### src/rtl/ps2_key_event_ctrl_if.sv
// ----------------------------------------------------------------------------
// ps2_key_event_ctrl_if
// Consumer-side key event bus of ps2_key_event_ctrl.
//   evt_valid  : event FIFO non-empty
//   evt_data   : head event {brk, ext, code[7:0]}
//   evt_ack    : pop the head (ignored while evt_valid=0)
//   evt_count  : entries queued, PTR_W+1 bits
//   overflow   : sticky, an event was dropped on a full FIFO
//   clear_ovf  : clears overflow
// master = controller side, slave = consumer side.
// PTR_W must match the PTR_W of the controller it is attached to.
// ----------------------------------------------------------------------------
interface ps2_key_event_ctrl_if #(
    parameter int PTR_W = 2
);
    logic             evt_valid;
    logic [9:0]       evt_data;
    logic             evt_ack;
    logic [PTR_W:0]   evt_count;
    logic             overflow;
    logic             clear_ovf;

    modport master (
        output evt_valid, evt_data, evt_count, overflow,
        input  evt_ack, clear_ovf
    );

    modport slave (
        input  evt_valid, evt_data, evt_count, overflow,
        output evt_ack, clear_ovf
    );
endinterface

### src/rtl/ps2_key_event_ctrl.sv
// ----------------------------------------------------------------------------
// ps2_key_event_ctrl
// Parses the PS/2 scan-code byte stream (E0 extended, F0 break, E1 pause),
// keeps held-level arrow outputs and queues key events in a show-ahead FIFO.
//   clock, resetn    : system clock, synchronous active-low reset
//   ps2_key_pressed  : one-cycle strobe qualifying ps2_key_data
//   ps2_key_data     : received scan-code byte
//   left/right/up/down : arrow key currently held (extended codes only)
//   evt_if (master)  : event FIFO bus, see ps2_key_event_ctrl_if
// Optional: define PS2_TYPEMATIC_FILTER_EN to suppress repeated identical
// makes (keyboard auto-repeat) from the FIFO.
// ----------------------------------------------------------------------------
module ps2_key_event_ctrl #(
    parameter int FIFO_DEPTH = 4,
    parameter int PTR_W      = 2
) (
    input  logic                clock,
    input  logic                resetn,
    input  logic                ps2_key_pressed,
    input  logic [7:0]          ps2_key_data,
    output logic                left,
    output logic                right,
    output logic                up,
    output logic                down,
    ps2_key_event_ctrl_if.master evt_if
);
    localparam int CNT_W = PTR_W + 1;

    typedef enum logic [2:0] {
        ST_IDLE, ST_EXT, ST_BRK, ST_EXT_BRK, ST_SKIP
    } state_t;

    state_t           state_q, state_d;
    logic [2:0]       skip_cnt_q, skip_cnt_d;
    logic             emit, emit_brk, emit_ext;
    logic             push;
    logic [9:0]       evt_word;
    logic [3:0]       arrow_q, arrow_d;      // {left, right, up, down}
    logic [9:0]       mem_q [FIFO_DEPTH];
    logic [9:0]       mem_d [FIFO_DEPTH];
    logic [CNT_W-1:0] wr_ptr_q, wr_ptr_d, rd_ptr_q, rd_ptr_d, count;
    logic             ovf_q, ovf_d;
    logic             full, empty, pop, push_ok;

    // Bytes the keyboard sends that are not key codes (BAT, ACK, resend, errors)
    function automatic logic is_dropped(input logic [7:0] b);
        return (b == 8'hAA) || (b == 8'hFA) || (b == 8'hFE) ||
               (b == 8'h00) || (b == 8'hFF);
    endfunction

    // ---- parser FSM: state register ----
    always_ff @(posedge clock) begin
        if (!resetn) begin
            state_q    <= ST_IDLE;
            skip_cnt_q <= '0;
        end else begin
            state_q    <= state_d;
            skip_cnt_q <= skip_cnt_d;
        end
    end

    // ---- parser FSM: next state ----
    always_comb begin
        state_d    = state_q;
        skip_cnt_d = skip_cnt_q;
        if (ps2_key_pressed) begin
            case (state_q)
                ST_IDLE: begin
                    if (ps2_key_data == 8'hE0)      state_d = ST_EXT;
                    else if (ps2_key_data == 8'hF0) state_d = ST_BRK;
                    else if (ps2_key_data == 8'hE1) begin
                        state_d    = ST_SKIP;
                        skip_cnt_d = 3'd7;           // rest of the 8-byte pause make
                    end
                end
                ST_EXT:     state_d = (ps2_key_data == 8'hF0) ? ST_EXT_BRK : ST_IDLE;
                ST_BRK,
                ST_EXT_BRK: state_d = ST_IDLE;
                ST_SKIP: begin
                    skip_cnt_d = skip_cnt_q - 3'd1;
                    if (skip_cnt_q <= 3'd1) state_d = ST_IDLE;
                end
                default:    state_d = ST_IDLE;
            endcase
        end
    end

    // ---- parser FSM: event outputs ----
    always_comb begin
        emit     = 1'b0;
        emit_brk = 1'b0;
        emit_ext = 1'b0;
        if (ps2_key_pressed) begin
            case (state_q)
                ST_IDLE:    emit = !(ps2_key_data == 8'hE0 || ps2_key_data == 8'hF0 ||
                                     ps2_key_data == 8'hE1 || is_dropped(ps2_key_data));
                ST_EXT: begin
                    emit     = (ps2_key_data != 8'hF0);
                    emit_ext = 1'b1;
                end
                ST_BRK: begin
                    emit     = 1'b1;
                    emit_brk = 1'b1;
                end
                ST_EXT_BRK: begin
                    emit     = 1'b1;
                    emit_brk = 1'b1;
                    emit_ext = 1'b1;
                end
                default: ;
            endcase
        end
    end

    assign evt_word = {emit_brk, emit_ext, ps2_key_data};

`ifdef PS2_TYPEMATIC_FILTER_EN
    // ---- typematic filter: last forwarded make ----
    logic       last_vld_q, last_vld_d;
    logic [8:0] last_make_q, last_make_d;
    logic       repeat_hit;

    always_comb begin
        last_vld_d  = last_vld_q;
        last_make_d = last_make_q;
        repeat_hit  = emit && !emit_brk && last_vld_q &&
                      (last_make_q == {emit_ext, ps2_key_data});
        if (emit) begin
            if (emit_brk) begin
                last_vld_d = 1'b0;
            end else begin
                last_vld_d  = 1'b1;
                last_make_d = {emit_ext, ps2_key_data};
            end
        end
    end

    always_ff @(posedge clock) begin
        if (!resetn) begin
            last_vld_q  <= 1'b0;
            last_make_q <= '0;
        end else begin
            last_vld_q  <= last_vld_d;
            last_make_q <= last_make_d;
        end
    end

    assign push = emit && !repeat_hit;
`else
    assign push = emit;
`endif

    // ---- arrow levels: extended codes only, independent of FIFO state ----
    always_comb begin
        arrow_d = arrow_q;
        if (emit && emit_ext) begin
            case (ps2_key_data)
                8'h6B:   arrow_d[3] = !emit_brk;
                8'h74:   arrow_d[2] = !emit_brk;
                8'h75:   arrow_d[1] = !emit_brk;
                8'h72:   arrow_d[0] = !emit_brk;
                default: ;
            endcase
        end
    end

    // ---- event FIFO: pointers carry one extra bit so full != empty ----
    always_comb begin
        count    = wr_ptr_q - rd_ptr_q;
        empty    = (count == '0);
        full     = (count == CNT_W'(FIFO_DEPTH));
        pop      = evt_if.evt_ack && !empty;
        push_ok  = push && (!full || pop);
        wr_ptr_d = push_ok ? wr_ptr_q + CNT_W'(1) : wr_ptr_q;
        rd_ptr_d = pop     ? rd_ptr_q + CNT_W'(1) : rd_ptr_q;
        mem_d    = mem_q;
        if (push_ok) mem_d[wr_ptr_q[PTR_W-1:0]] = evt_word;
        ovf_d = ovf_q;
        if (evt_if.clear_ovf)               ovf_d = 1'b0;
        else if (push && full && !pop)      ovf_d = 1'b1;
    end

    always_ff @(posedge clock) begin
        if (!resetn) begin
            arrow_q  <= '0;
            wr_ptr_q <= '0;
            rd_ptr_q <= '0;
            ovf_q    <= 1'b0;
        end else begin
            arrow_q  <= arrow_d;
            wr_ptr_q <= wr_ptr_d;
            rd_ptr_q <= rd_ptr_d;
            ovf_q    <= ovf_d;
        end
    end

    // Storage is not reset; the head is masked to zero while empty instead.
    always_ff @(posedge clock) begin
        mem_q <= mem_d;
    end

    assign {left, right, up, down} = arrow_q;
    assign evt_if.evt_valid = !empty;
    assign evt_if.evt_data  = empty ? 10'd0 : mem_q[rd_ptr_q[PTR_W-1:0]];
    assign evt_if.evt_count = count;
    assign evt_if.overflow  = ovf_q;

endmodule

### src/flat_wrapper.sv
// flat-port wrapper written by rule: the top's interface ports become plain ports
module ps2_key_event_ctrl_flat 
#(
    parameter int FIFO_DEPTH = 4,
    parameter int PTR_W      = 2
)
  (clock, resetn, ps2_key_pressed, ps2_key_data, left, right, up, down, evt_if_evt_valid, evt_if_evt_data, evt_if_evt_count, evt_if_overflow, evt_if_evt_ack, evt_if_clear_ovf);
  ps2_key_event_ctrl_if #(.PTR_W(PTR_W)) evt_if_i ();
  input  logic clock;
  input  logic resetn;
  input  logic ps2_key_pressed;
  input  logic [7:0] ps2_key_data;
  output logic left;
  output logic right;
  output logic up;
  output logic down;
  output wire logic [$bits(evt_if_i.evt_valid)-1:0] evt_if_evt_valid;
  output wire logic [$bits(evt_if_i.evt_data)-1:0] evt_if_evt_data;
  output wire logic [$bits(evt_if_i.evt_count)-1:0] evt_if_evt_count;
  output wire logic [$bits(evt_if_i.overflow)-1:0] evt_if_overflow;
  input wire logic [$bits(evt_if_i.evt_ack)-1:0] evt_if_evt_ack;
  input wire logic [$bits(evt_if_i.clear_ovf)-1:0] evt_if_clear_ovf;
  assign evt_if_evt_valid = evt_if_i.evt_valid;
  assign evt_if_evt_data = evt_if_i.evt_data;
  assign evt_if_evt_count = evt_if_i.evt_count;
  assign evt_if_overflow = evt_if_i.overflow;
  assign evt_if_i.evt_ack = evt_if_evt_ack;
  assign evt_if_i.clear_ovf = evt_if_clear_ovf;
  ps2_key_event_ctrl #(.FIFO_DEPTH(FIFO_DEPTH), .PTR_W(PTR_W)) u_core (.clock(clock), .resetn(resetn), .ps2_key_pressed(ps2_key_pressed), .ps2_key_data(ps2_key_data), .left(left), .right(right), .up(up), .down(down), .evt_if(evt_if_i));
endmodule
### config.mk
export PLATFORM = asap7
export DESIGN_NAME = ps2_key_event_ctrl_flat
export DESIGN_NICKNAME = d
export VERILOG_FILES = /design/src/rtl/ps2_key_event_ctrl_if.sv /design/src/rtl/ps2_key_event_ctrl.sv /design/src/flat_wrapper.sv
export SDC_FILE = /design/constraint.sdc
export NUM_CORES = 1
export LEC_CHECK = 0
export ABC_AREA = 1
export BUFFER_PORTS_ARGS = -buffer_cell BUFx2_ASAP7_75t_R
export CAP_MARGIN = 20
export CORE_MARGIN = 3
export CORE_UTILIZATION = 48
export CORNER = TC
export CTS_BUF_LIST = BUFx16f_ASAP7_75t_R
export CTS_CLUSTER_DIAMETER = 5
export DETAILED_ROUTE_END_ITERATION = 12
export PLACE_DENSITY = 0.78
export SYNTH_ARGS = -nofsm -noshare
export SYNTH_HDL_FRONTEND = slang
export SYNTH_SLANG_ARGS = --single-unit
export TNS_END_PERCENT = 10
### constraint.sdc
# times in ps, capacitances in fF
create_clock -name clock -period 430 [get_ports clock]
set_clock_uncertainty 15 [all_clocks]
set_input_delay 43 -clock clock [delete_from_list [all_inputs] [get_ports clock]]
set_output_delay 43 -clock clock [all_outputs]
set_load 1 [all_outputs]
==> results.md, run 1 <==
- Cells with a size suffix above 1 make up 30.0% of the layout.
- The startpoint class of the critical path is a flip-flop.
- The post-CTS resize count is 0.
- Synthesis produced a netlist with a net count of 478.
- The maximum number of pins on one net before global-route repair is 20.
- By count the netlist is led by INVx1_ASAP7_75t_R (82), DFFHQNx1_ASAP7_75t_R (57), NAND2x1_ASAP7_75t_R (56).
- The TritonCTS clock tree is done.
- The largest area contributor in the netlist is DFFHQNx1_ASAP7_75t_R.
- In this run the tightest slew margin relative to its limit is 52.5%.
- For the worst setup path, the data arrival time is 421 ps.
- Summed over all layers, the global routing overflow is 0.
- The type of the most critical hold path is in2reg.
- The count of input and output buffers is 31.
- The summed negative setup slack over all endpoints is 0 ps.
- The minimum period implied by the final worst setup slack is 404 ps.
- Among all flip-flop cells after synthesis, the most frequent one is DFFHQNx1_ASAP7_75t_R.
- The maximum level of the CTS H-tree is 3.
- In the post-synthesis netlist, the cell with the most instances is INVx1_ASAP7_75t_R.
- In this run the cell area of the synthesized design comes to 59.9 µm².
- Setup repair after global routing left no endpoint under its margin.
- The number of placement rows is 40.
- The vertical extent of the die is 17.2 µm.
- Averaged over all synthesized cells, the footprint is 0.129 µm².
- The starting DRC count in detailed routing is 50.
- The largest single stage delay on the critical path is 52 ps.
- The actual slew at the worst max-slew pin is 152 ps.
- Relative to the synthesized area, the layout overhead comes to 9.11%.
- The root buffer cell is BUFx16f_ASAP7_75t_R.
- For this run, the top clock speed supported by timing is 2470 MHz.
- The longest clock path from root to sink contains 2 buffers.
- The kind of critical path is reg2reg.
- The family of cells with the greatest summed delay on the critical path is buffers and inverters.
- The detailed-route wire length per cell is 2.01 µm.
- The slowest stage cell on the critical path is DFFHQNx1_ASAP7_75t_R.
- The antenna violation net count after detailed routing is 0.
- The final number of setup-violating endpoints is 0.
- The clock buffer count from CTS is 9.
- The clock net in this run drives a total of 57 sinks.
- Counting flops and latches in the post-synthesis netlist gives 57.
- The unique cell type count in the Yosys netlist is 32.
- The number of antenna diodes in the final layout is 0.
- The number of global-route vias before repair was 3761.
- The clock reaches the later pin of the worst-skew pair after 47 ps.
- Once layout is done, the placed cells without fillers occupy 65.3 µm².
- The first-pass GRT wire length is 1870 µm.
- Ranked by total cell area, the synthesized netlist is headed by DFFHQNx1_ASAP7_75t_R (28%), OAI21x1_ASAP7_75t_R (9.5%), NAND3x1_ASAP7_75t_R (8.3%).
- The clock slew seen by the registers of the worst setup and hold paths is 9 ps.
- The placeable core region is 120 µm².
- In the final design database the tool counted 506 nets.
- The number of setup buffers added after CTS is 0.
- For this run, the number of Yosys warnings is 1.
- Of all nets on the critical path, the largest fanout is 19.
- The analysis attributes to cell leakage a power of 55.2 nW.
- The number of buffers added to fix hold violations after cts is 0.
- The pre-antenna-repair detailed-routing pass consisted of 4 iterations.
- VDD sags by at most 4.65 mV.
- Of the post-synthesis cell area, the dominant cell type holds 27.8%.
- The critical path required time is 447 ps.
- The total detailed-routing wirelength is 1160 µm.
- After synthesis, the share of flip-flops with an asynchronous set or reset is 0%.
- The floorplan die width is 17.2 µm.
- The cell count after synthesis is 464.
- The critical path goes through INVx1 -> FAx1 -> XOR2x2 -> XOR2x2 -> INVx2 -> AND3x1 -> INVx1 -> NAND3x2 -> BUFx6f -> OAI21x1 -> NAND2x2.
- The total cell area at the placement stage is 62.1 µm².
- Together, buffers and inverters on the worst path number 4.
- The wire-length estimate of the detail-placed layout is 863 µm.
- The worst setup path is captured at a flip-flop.
- The initial cell density of the core is 49.8%.
- The worst path uses 94.0% of the clock period.
- The tool flagged a number of max-cap violations equal to 0.
- Routability-driven placement finished with a final weighted congestion of 0.550.
- The power density of the placed cells is 13200 nW/µm².
- The layout has 636 filler cells.
- The run finished with clean final reports.
- The number of placed I/O pins is 32.
- After detailed routing, the number of vias per cell comes to 6.66.
- Across all layers, the routed design uses 3836 vias.
- Global routing used 4.87% of the available tracks across all layers.
- The detailed-route DRC error count is 0.
- The hold violation count in the final report is 0.
- The max-slew violation count came to 0.
- Sequential elements use 27.8% of the synthesized area.
- The floorplan step defined a die boundary enclosing 295 µm².
[report_power, final]
group	total (mW)	internal [mW]	switching [mW]	leakage [nW]
clock	0.221	0.146	0.0745	4.91
sequential	0.261	0.246	0.0153	12.8
combinational	0.383	0.158	0.225	37.5
total	0.865	0.550	0.315	55.2
[layer usage]
layer	GRT usage [%]	wire [µm]	share of wire (%)
M2	10.0	420	36
M3	10.2	600	52
M4	1.71	100	8.7
M5	1.56	34	2.9
M6	0	0	0
M7	0	0	0
[cells by family (layout without fill, tap and decap cells)]
family	Yosys count	after routing	synth area share (%)
xor gates and xnor gates	5	5	1.34
adders and majority gates	1	1	0.341
DFF	57	57	27.8
AOI/OAI and AO/OA	115	115	21.7
buffers and inverters	118	150	13.4
and+or+nand+nor	168	168	35.4
[worst reg2reg max path, stage delays in order, from the launching register on]
cell                  delay (ps)
DFFHQNx1_ASAP7_75t_R          52
INVx1_ASAP7_75t_R             29
FAx1_ASAP7_75t_R              29
XOR2x2_ASAP7_75t_R            40
XOR2x2_ASAP7_75t_R            30
INVx2_ASAP7_75t_R             10
AND3x1_ASAP7_75t_R            37
INVx1_ASAP7_75t_R             22
NAND3x2_ASAP7_75t_R           43
BUFx6f_ASAP7_75t_R            41
OAI21x1_ASAP7_75t_R           25
NAND2x2_ASAP7_75t_R           16
[cells in the final DEF, fill, tap and decap left out]
master                instances
INVx2_ASAP7_75t_R             9
OA211x2_ASAP7_75t_R           2
BUFx16f_ASAP7_75t_R           9
OR2x2_ASAP7_75t_R             1
XOR2x2_ASAP7_75t_R            5
BUFx6f_ASAP7_75t_R            5
AND3x1_ASAP7_75t_R           11
BUFx3_ASAP7_75t_R            12
AO22x1_ASAP7_75t_R           10
NAND2x2_ASAP7_75t_R          12
AO21x1_ASAP7_75t_R            6
AND2x4_ASAP7_75t_R            1
OA21x2_ASAP7_75t_R           34
AND4x1_ASAP7_75t_R            2
FAx1_ASAP7_75t_R              1
INVx1_ASAP7_75t_R            83
AND5x1_ASAP7_75t_R            1
NAND3x1_ASAP7_75t_R          31
NAND2x1_ASAP7_75t_R          56
NOR3x2_ASAP7_75t_R            1
NOR2x2_ASAP7_75t_R            3
NAND3x2_ASAP7_75t_R          15
INVx3_ASAP7_75t_R             1
NOR2x1_ASAP7_75t_R           25
DFFHQNx1_ASAP7_75t_R         57
BUFx2_ASAP7_75t_R            31
AOI21x1_ASAP7_75t_R          12
AOI211x1_ASAP7_75t_R          2
OR3x1_ASAP7_75t_R             1
OAI21x1_ASAP7_75t_R          49
AND2x2_ASAP7_75t_R            8
[area by class of cell]
type / count / area, µm² / area share [%]
Inverter: 87 / 3.88 / 5.94
Clock buffer: 9 / 2.89 / 4.42
Clock inverter: 6 / 0.350 / 0.536
Sequential cell: 57 / 16.6 / 25.4
Tap cell: 80 / 2.33 / 3.57
Multi-Input combinational cell: 289 / 35.2 / 53.9
Timing Repair Buffer: 48 / 4.04 / 6.18
[path summary, 6_finish.rpt]
check / from / to / slack [ps] / cells after the start
worst max-delay path: u_core.wr_ptr_q[1]$_SDFFE_PN0P_ / u_core.mem_q[35]$_DFFE_PP_ / 26 / 11
worst min-delay path: evt_if_clear_ovf / u_core.evt_if.overflow$_SDFFE_PP0P_ / 8 / 3
worst max register to register: u_core.wr_ptr_q[1]$_SDFFE_PN0P_ / u_core.mem_q[35]$_DFFE_PP_ / 26 / 11
worst min register to register: u_core.mem_q[12]$_DFFE_PP_ / u_core.mem_q[12]$_DFFE_PP_ / 47 / 3
[metrics by stage]
stage / total power, mW / setup slack (ps) / instances / hold slack [ps] / util [%]
3_3_place_gp: 0.644 / 33.8 / 561 / 45.8 / 51.7
3_5_place_dp: 0.651 / 25.4 / 561 / 46.7 / 51.7
5_1_grt: 0.895 / 13.0 / 576 / 5.99 / 54.4
4_1_cts: 0.871 / 26.9 / 576 / 6.73 / 54.4
6_report: 0.865 / 25.8 / 576 / 7.88 / 54.4
2_1_floorplan: 0.596 / 4.43 / 464 / 30.6 / -
[state kept, by name, indices dropped and copies added, names as in the netlist]
| register | count |
|---|---|
| u_core.mem_q | 40 |
| u_core.skip_cnt_q | 3 |
| u_core.evt_if.overflow | 1 |
| u_core.wr_ptr_q | 3 |
| u_core.state_q | 3 |
| u_core.arrow_q | 4 |
| u_core.rd_ptr_q | 3 |
(Power assumes the default switching activity.)
==> inputs of run 2 (changes only) <==
--- a/config.mk
+++ b/config.mk
@@ -5,7 +5,6 @@
 export SDC_FILE = /design/constraint.sdc
 export NUM_CORES = 1
 export LEC_CHECK = 0
-export ABC_AREA = 1
 export BUFFER_PORTS_ARGS = -buffer_cell BUFx2_ASAP7_75t_R
 export CAP_MARGIN = 20
 export CORE_MARGIN = 3
@@ -14,7 +13,7 @@
 export CTS_BUF_LIST = BUFx16f_ASAP7_75t_R
 export CTS_CLUSTER_DIAMETER = 5
 export DETAILED_ROUTE_END_ITERATION = 12
-export PLACE_DENSITY = 0.78
+export PLACE_DENSITY = 0.79
 export SYNTH_ARGS = -nofsm -noshare
 export SYNTH_HDL_FRONTEND = slang
 export SYNTH_SLANG_ARGS = --single-unit
==> run 2 against run 1 <==
  * Sequential cell count stayed put
  * Global-route usage decreased by 0.68 points
  * Non-clock buffer count is 6 lower
  * Via count fell by 19%
  * Synthesized area fell by 24%
  * Clock power increased by 2%
  * Clock-buffer cell count is the same
  * Synthesized cell count decreased by 20%
  * Final cell count down 18%
  * Combinational power fell by 23%
  * Core utilization increased by 1.6 points
  * Power fell by 5.5%
  * Critical path type is now reg2out
==> results.md, run 2 <==
- Setup repair after global routing left no endpoint under its margin.
- The share of power burned in combinational logic is 35.8%.
- The largest area contributor in the netlist is DFFHQNx1_ASAP7_75t_R.
- The final worst-path cycle share is 90.2%.
- Of the total power, the clock network draws 27.7%.
- The number of different library cells used by synthesis comes to 32.
- The upper clock frequency limit is 2580 MHz.
- The number of clock sinks is 57.
- Dividing the detail-routed via count by the number of cells gives 6.62.
- The switching share of power is 29.4%.
- The congestion estimate from routability-driven global placement came to 0.528.
- Dividing total power by cell area gives a power density of 15900 nW/µm².
- The largest registers in the layout are u_core.mem_q x40, u_core.arrow_q x4.
- The final number of setup-violating endpoints is 0.
- Cells fill 55.9% of the core in the end.
- Summed over all layers, the global routing overflow is 0.
- STA classifies the critical path endpoint as an output pin.
- Across every metal layer, demand over resource in global routing totals 4.19%.
- The flip-flop count of the largest register after layout is 40.
- The clock buffer count from CTS is 9.
- The cell count after synthesis is 373.
- The flow ran to the end, and the final reports show no timing, DRC or antenna violations.
- Hold repair after CTS inserted 0 buffers.
- In the global route stage, M3 resource usage came out at 8.01%.
- The worst setup path is launched from a flip-flop.
- The area added between synthesis and finish is 12.2%.
- The top cell type's share of synthesized area is 36.3%.
- The smallest setup slack after layout is 42.0 ps.
- After detailed routing, the average wire length per cell comes to 1.79 µm.
- The summed negative setup slack over all endpoints is 0 ps.
- The first-pass GRT wire length is 1360 µm.
- The total detailed-routing wirelength is 841 µm.
- The top cell types in the final layout, fill and taps aside, are NAND2x1_ASAP7_75t_R (68), DFFHQNx1_ASAP7_75t_R (57), OA21x2_ASAP7_75t_R (53).
- The cell with the most instances after synthesis is NAND2x1_ASAP7_75t_R.
- The maximum clock path buffer count is 2.
- The most common cell after layout, fill and taps aside is NAND2x1_ASAP7_75t_R.
- The clock slew seen by the registers of the worst setup and hold paths is 10 ps.
- The internal power of the cells is 577 µW.
- Counting flops and latches in the post-synthesis netlist gives 57.
- The M2 routing resource usage after global routing is 8.82%.
- The die footprint is 249 µm².
- The M4 global-route usage is 2.09%.
- At the worst endpoint, the arrival time is 330 ps.
- The type of the most critical hold path is in2reg.
- The floorplan has 35 rows.
- Entering global routing, the biggest net connects 43 pins.
- The max-slew violation count is 0.
- The most common flop cell mapped by yosys is DFFHQNx1_ASAP7_75t_R.
- For this run, the number of Yosys warnings is 1.
- For this run, design rule violations remaining after detail routing come to 0.
- The initial cell density of the core is 49.9%.
- Along the worst path, the maximum fanout reaches 14.
- The H-tree was split into 3 levels.
- A synthesized cell averages 0.123 µm².
- The first routing iteration left 100 violations.
- The region available for standard cell placement spans 91.9 µm².
- In this run the tightest slew margin relative to its limit is 61.0%.
- The register with the highest flop count is u_core.mem_q.
- The detail route stage leaves a number of antenna-violating nets equal to 0.
- IR analysis of the VDD net gives a maximum drop of 5.20 mV.
- The post-CTS resize count is 0.
- The leakage power summed over all cells is 46.4 nW.
- In this run the clock root is driven by a BUFx16f_ASAP7_75t_R.
- Sorting the synthesized cells by area gives the leading types as DFFHQNx1_ASAP7_75t_R (36%), NAND2x1_ASAP7_75t_R (13%), OA21x2_ASAP7_75t_R (12%).
- The kind of critical path is reg2out.
- The number of global-route vias before repair came to 2895.
- Sorting the synthesized cells by how often they occur yields NAND2x1_ASAP7_75t_R (68), DFFHQNx1_ASAP7_75t_R (57), OA21x2_ASAP7_75t_R (53).
- Measured along the x axis, the die boundary spans 15.8 µm.
- The net load switching power is 240 µW.
- The minimum period implied by the final worst setup slack is 388 ps.
- The routed layout has 3117 vias.
- Prior to clock tree synthesis, the placed netlist has a worst setup slack of 69.2 ps.
- The count of input and output buffers is 31.
- The number of inserted diodes is 0.
- The number of placed I/O pins is 32.
- The net count of the finished layout is 410.
- Detailed placement finished with a half-perimeter wire length of 613 µm.
- The total of max-cap violations is 0.
- The TritonCTS clock tree is done.
- The number of nets in the synthesized netlist is 387.
- Sequential elements use 36.3% of the synthesized area.
- After synthesis, the share of flip-flops with an asynchronous set or reset is 0%.
- M2 is the most crowded layer.
- The hold violation count in the final report is 0.
- Once the clock tree was built, the setup fixing pass inserted 0 buffers.
- The share of layout cells above drive strength 1 is 39.4%.
- The share of total power dissipated in sequential elements is 36.5%.
- The latest clock arrival within the worst-skew pair is 46 ps.
- The number of iterations in the first detailed-routing pass is 3.
- The cell area after synthesis is 45.8 µm².
- The actual slew at the worst max-slew pin is 125 ps.
- At the worst endpoint, the required time is 372 ps.
- From bottom edge to top edge, the die measures 15.8 µm.
-- run 2: kinds of logic (layout without fill, tap and decap cells) --
kind of cell,count (synthesis),after routing,share of synthesized area (%)
flip-flops,57,57,36.3
adder cells (fa/ha/maj),1,1,0.446
XOR/XNOR,7,7,2.55
buffers and inverters,76,104,11.2
AO/OA/AOI/OAI,106,106,24.6
AND/OR/NAND/NOR,126,126,25.0
-- run 2: area by class of cell --
cell class,instances,area (µm²)
tap,70,2.04
multi-input combinational,240,24.1
sequential,57,16.6
inverter,46,2.01
timing repair buffer,42,3.28
fill,447,40.5
clock buffer,9,2.89
clock inverter,7,0.481
-- run 2: metrics by stage --
| stage | cells | area, µm² | total power, mW | hold WS (ps) |
|---|---|---|---|---|
| 2_1_floorplan | 373 | 45.8 | 0.544 | 29.9 |
| 3_3_place_gp | 455 | 48.0 | 0.596 | 49.8 |
| 3_5_place_dp | 455 | 48.0 | 0.599 | 50.3 |
| 4_1_cts | 471 | 51.4 | 0.825 | 18.5 |
| 5_1_grt | 471 | 51.4 | 0.847 | 19.5 |
| 6_report | 471 | 51.4 | 0.817 | 19.7 |
-- run 2: power by group through the flow --
stage	clock network (mW)	logic [mW]	registers [mW]
4_1_cts	0.227	0.299	0.299
2_1_floorplan	0	0.246	0.298
6_report	0.226	0.293	0.298
3_5_place_dp	0	0.298	0.302
3_3_place_gp	0	0.294	0.301
5_1_grt	0.234	0.312	0.301
-- run 2: critical path, cell delays in order, from the launching register on --
cell and delay, ps:
DFFHQNx1_ASAP7_75t_R 51, INVx1_ASAP7_75t_R 18, NAND2x1_ASAP7_75t_R 14, FAx1_ASAP7_75t_R 29, XNOR2x1_ASAP7_75t_R 29, XNOR2x2_ASAP7_75t_R 47
OR2x2_ASAP7_75t_R 46, OA21x2_ASAP7_75t_R 28, BUFx2_ASAP7_75t_R 20
-- run 2: metal layers --
metal | vias up | routed length, µm
M7 | - | 0
M3 | 146 | 394
M2 | 1661 | 328
M4 | 24 | 87
M5 | 0 | 31
M6 | 0 | 0
M1 | 1286 | -
-- run 2: final timing paths --
kind                                   start                         endpoint  slack [ps]  cells past startpoint
min reg2reg       u_core.mem_q[12]$_DFFE_PP_       u_core.mem_q[12]$_DFFE_PP_          51                      2
max reg2reg  u_core.rd_ptr_q[0]$_SDFFE_PN0P_  u_core.wr_ptr_q[2]$_SDFFE_PN0P_          69                      9
max          u_core.rd_ptr_q[0]$_SDFFE_PN0P_               evt_if_evt_data[9]          42                      8
min                          ps2_key_data[5]       u_core.mem_q[35]$_DFFE_PP_          20                      2
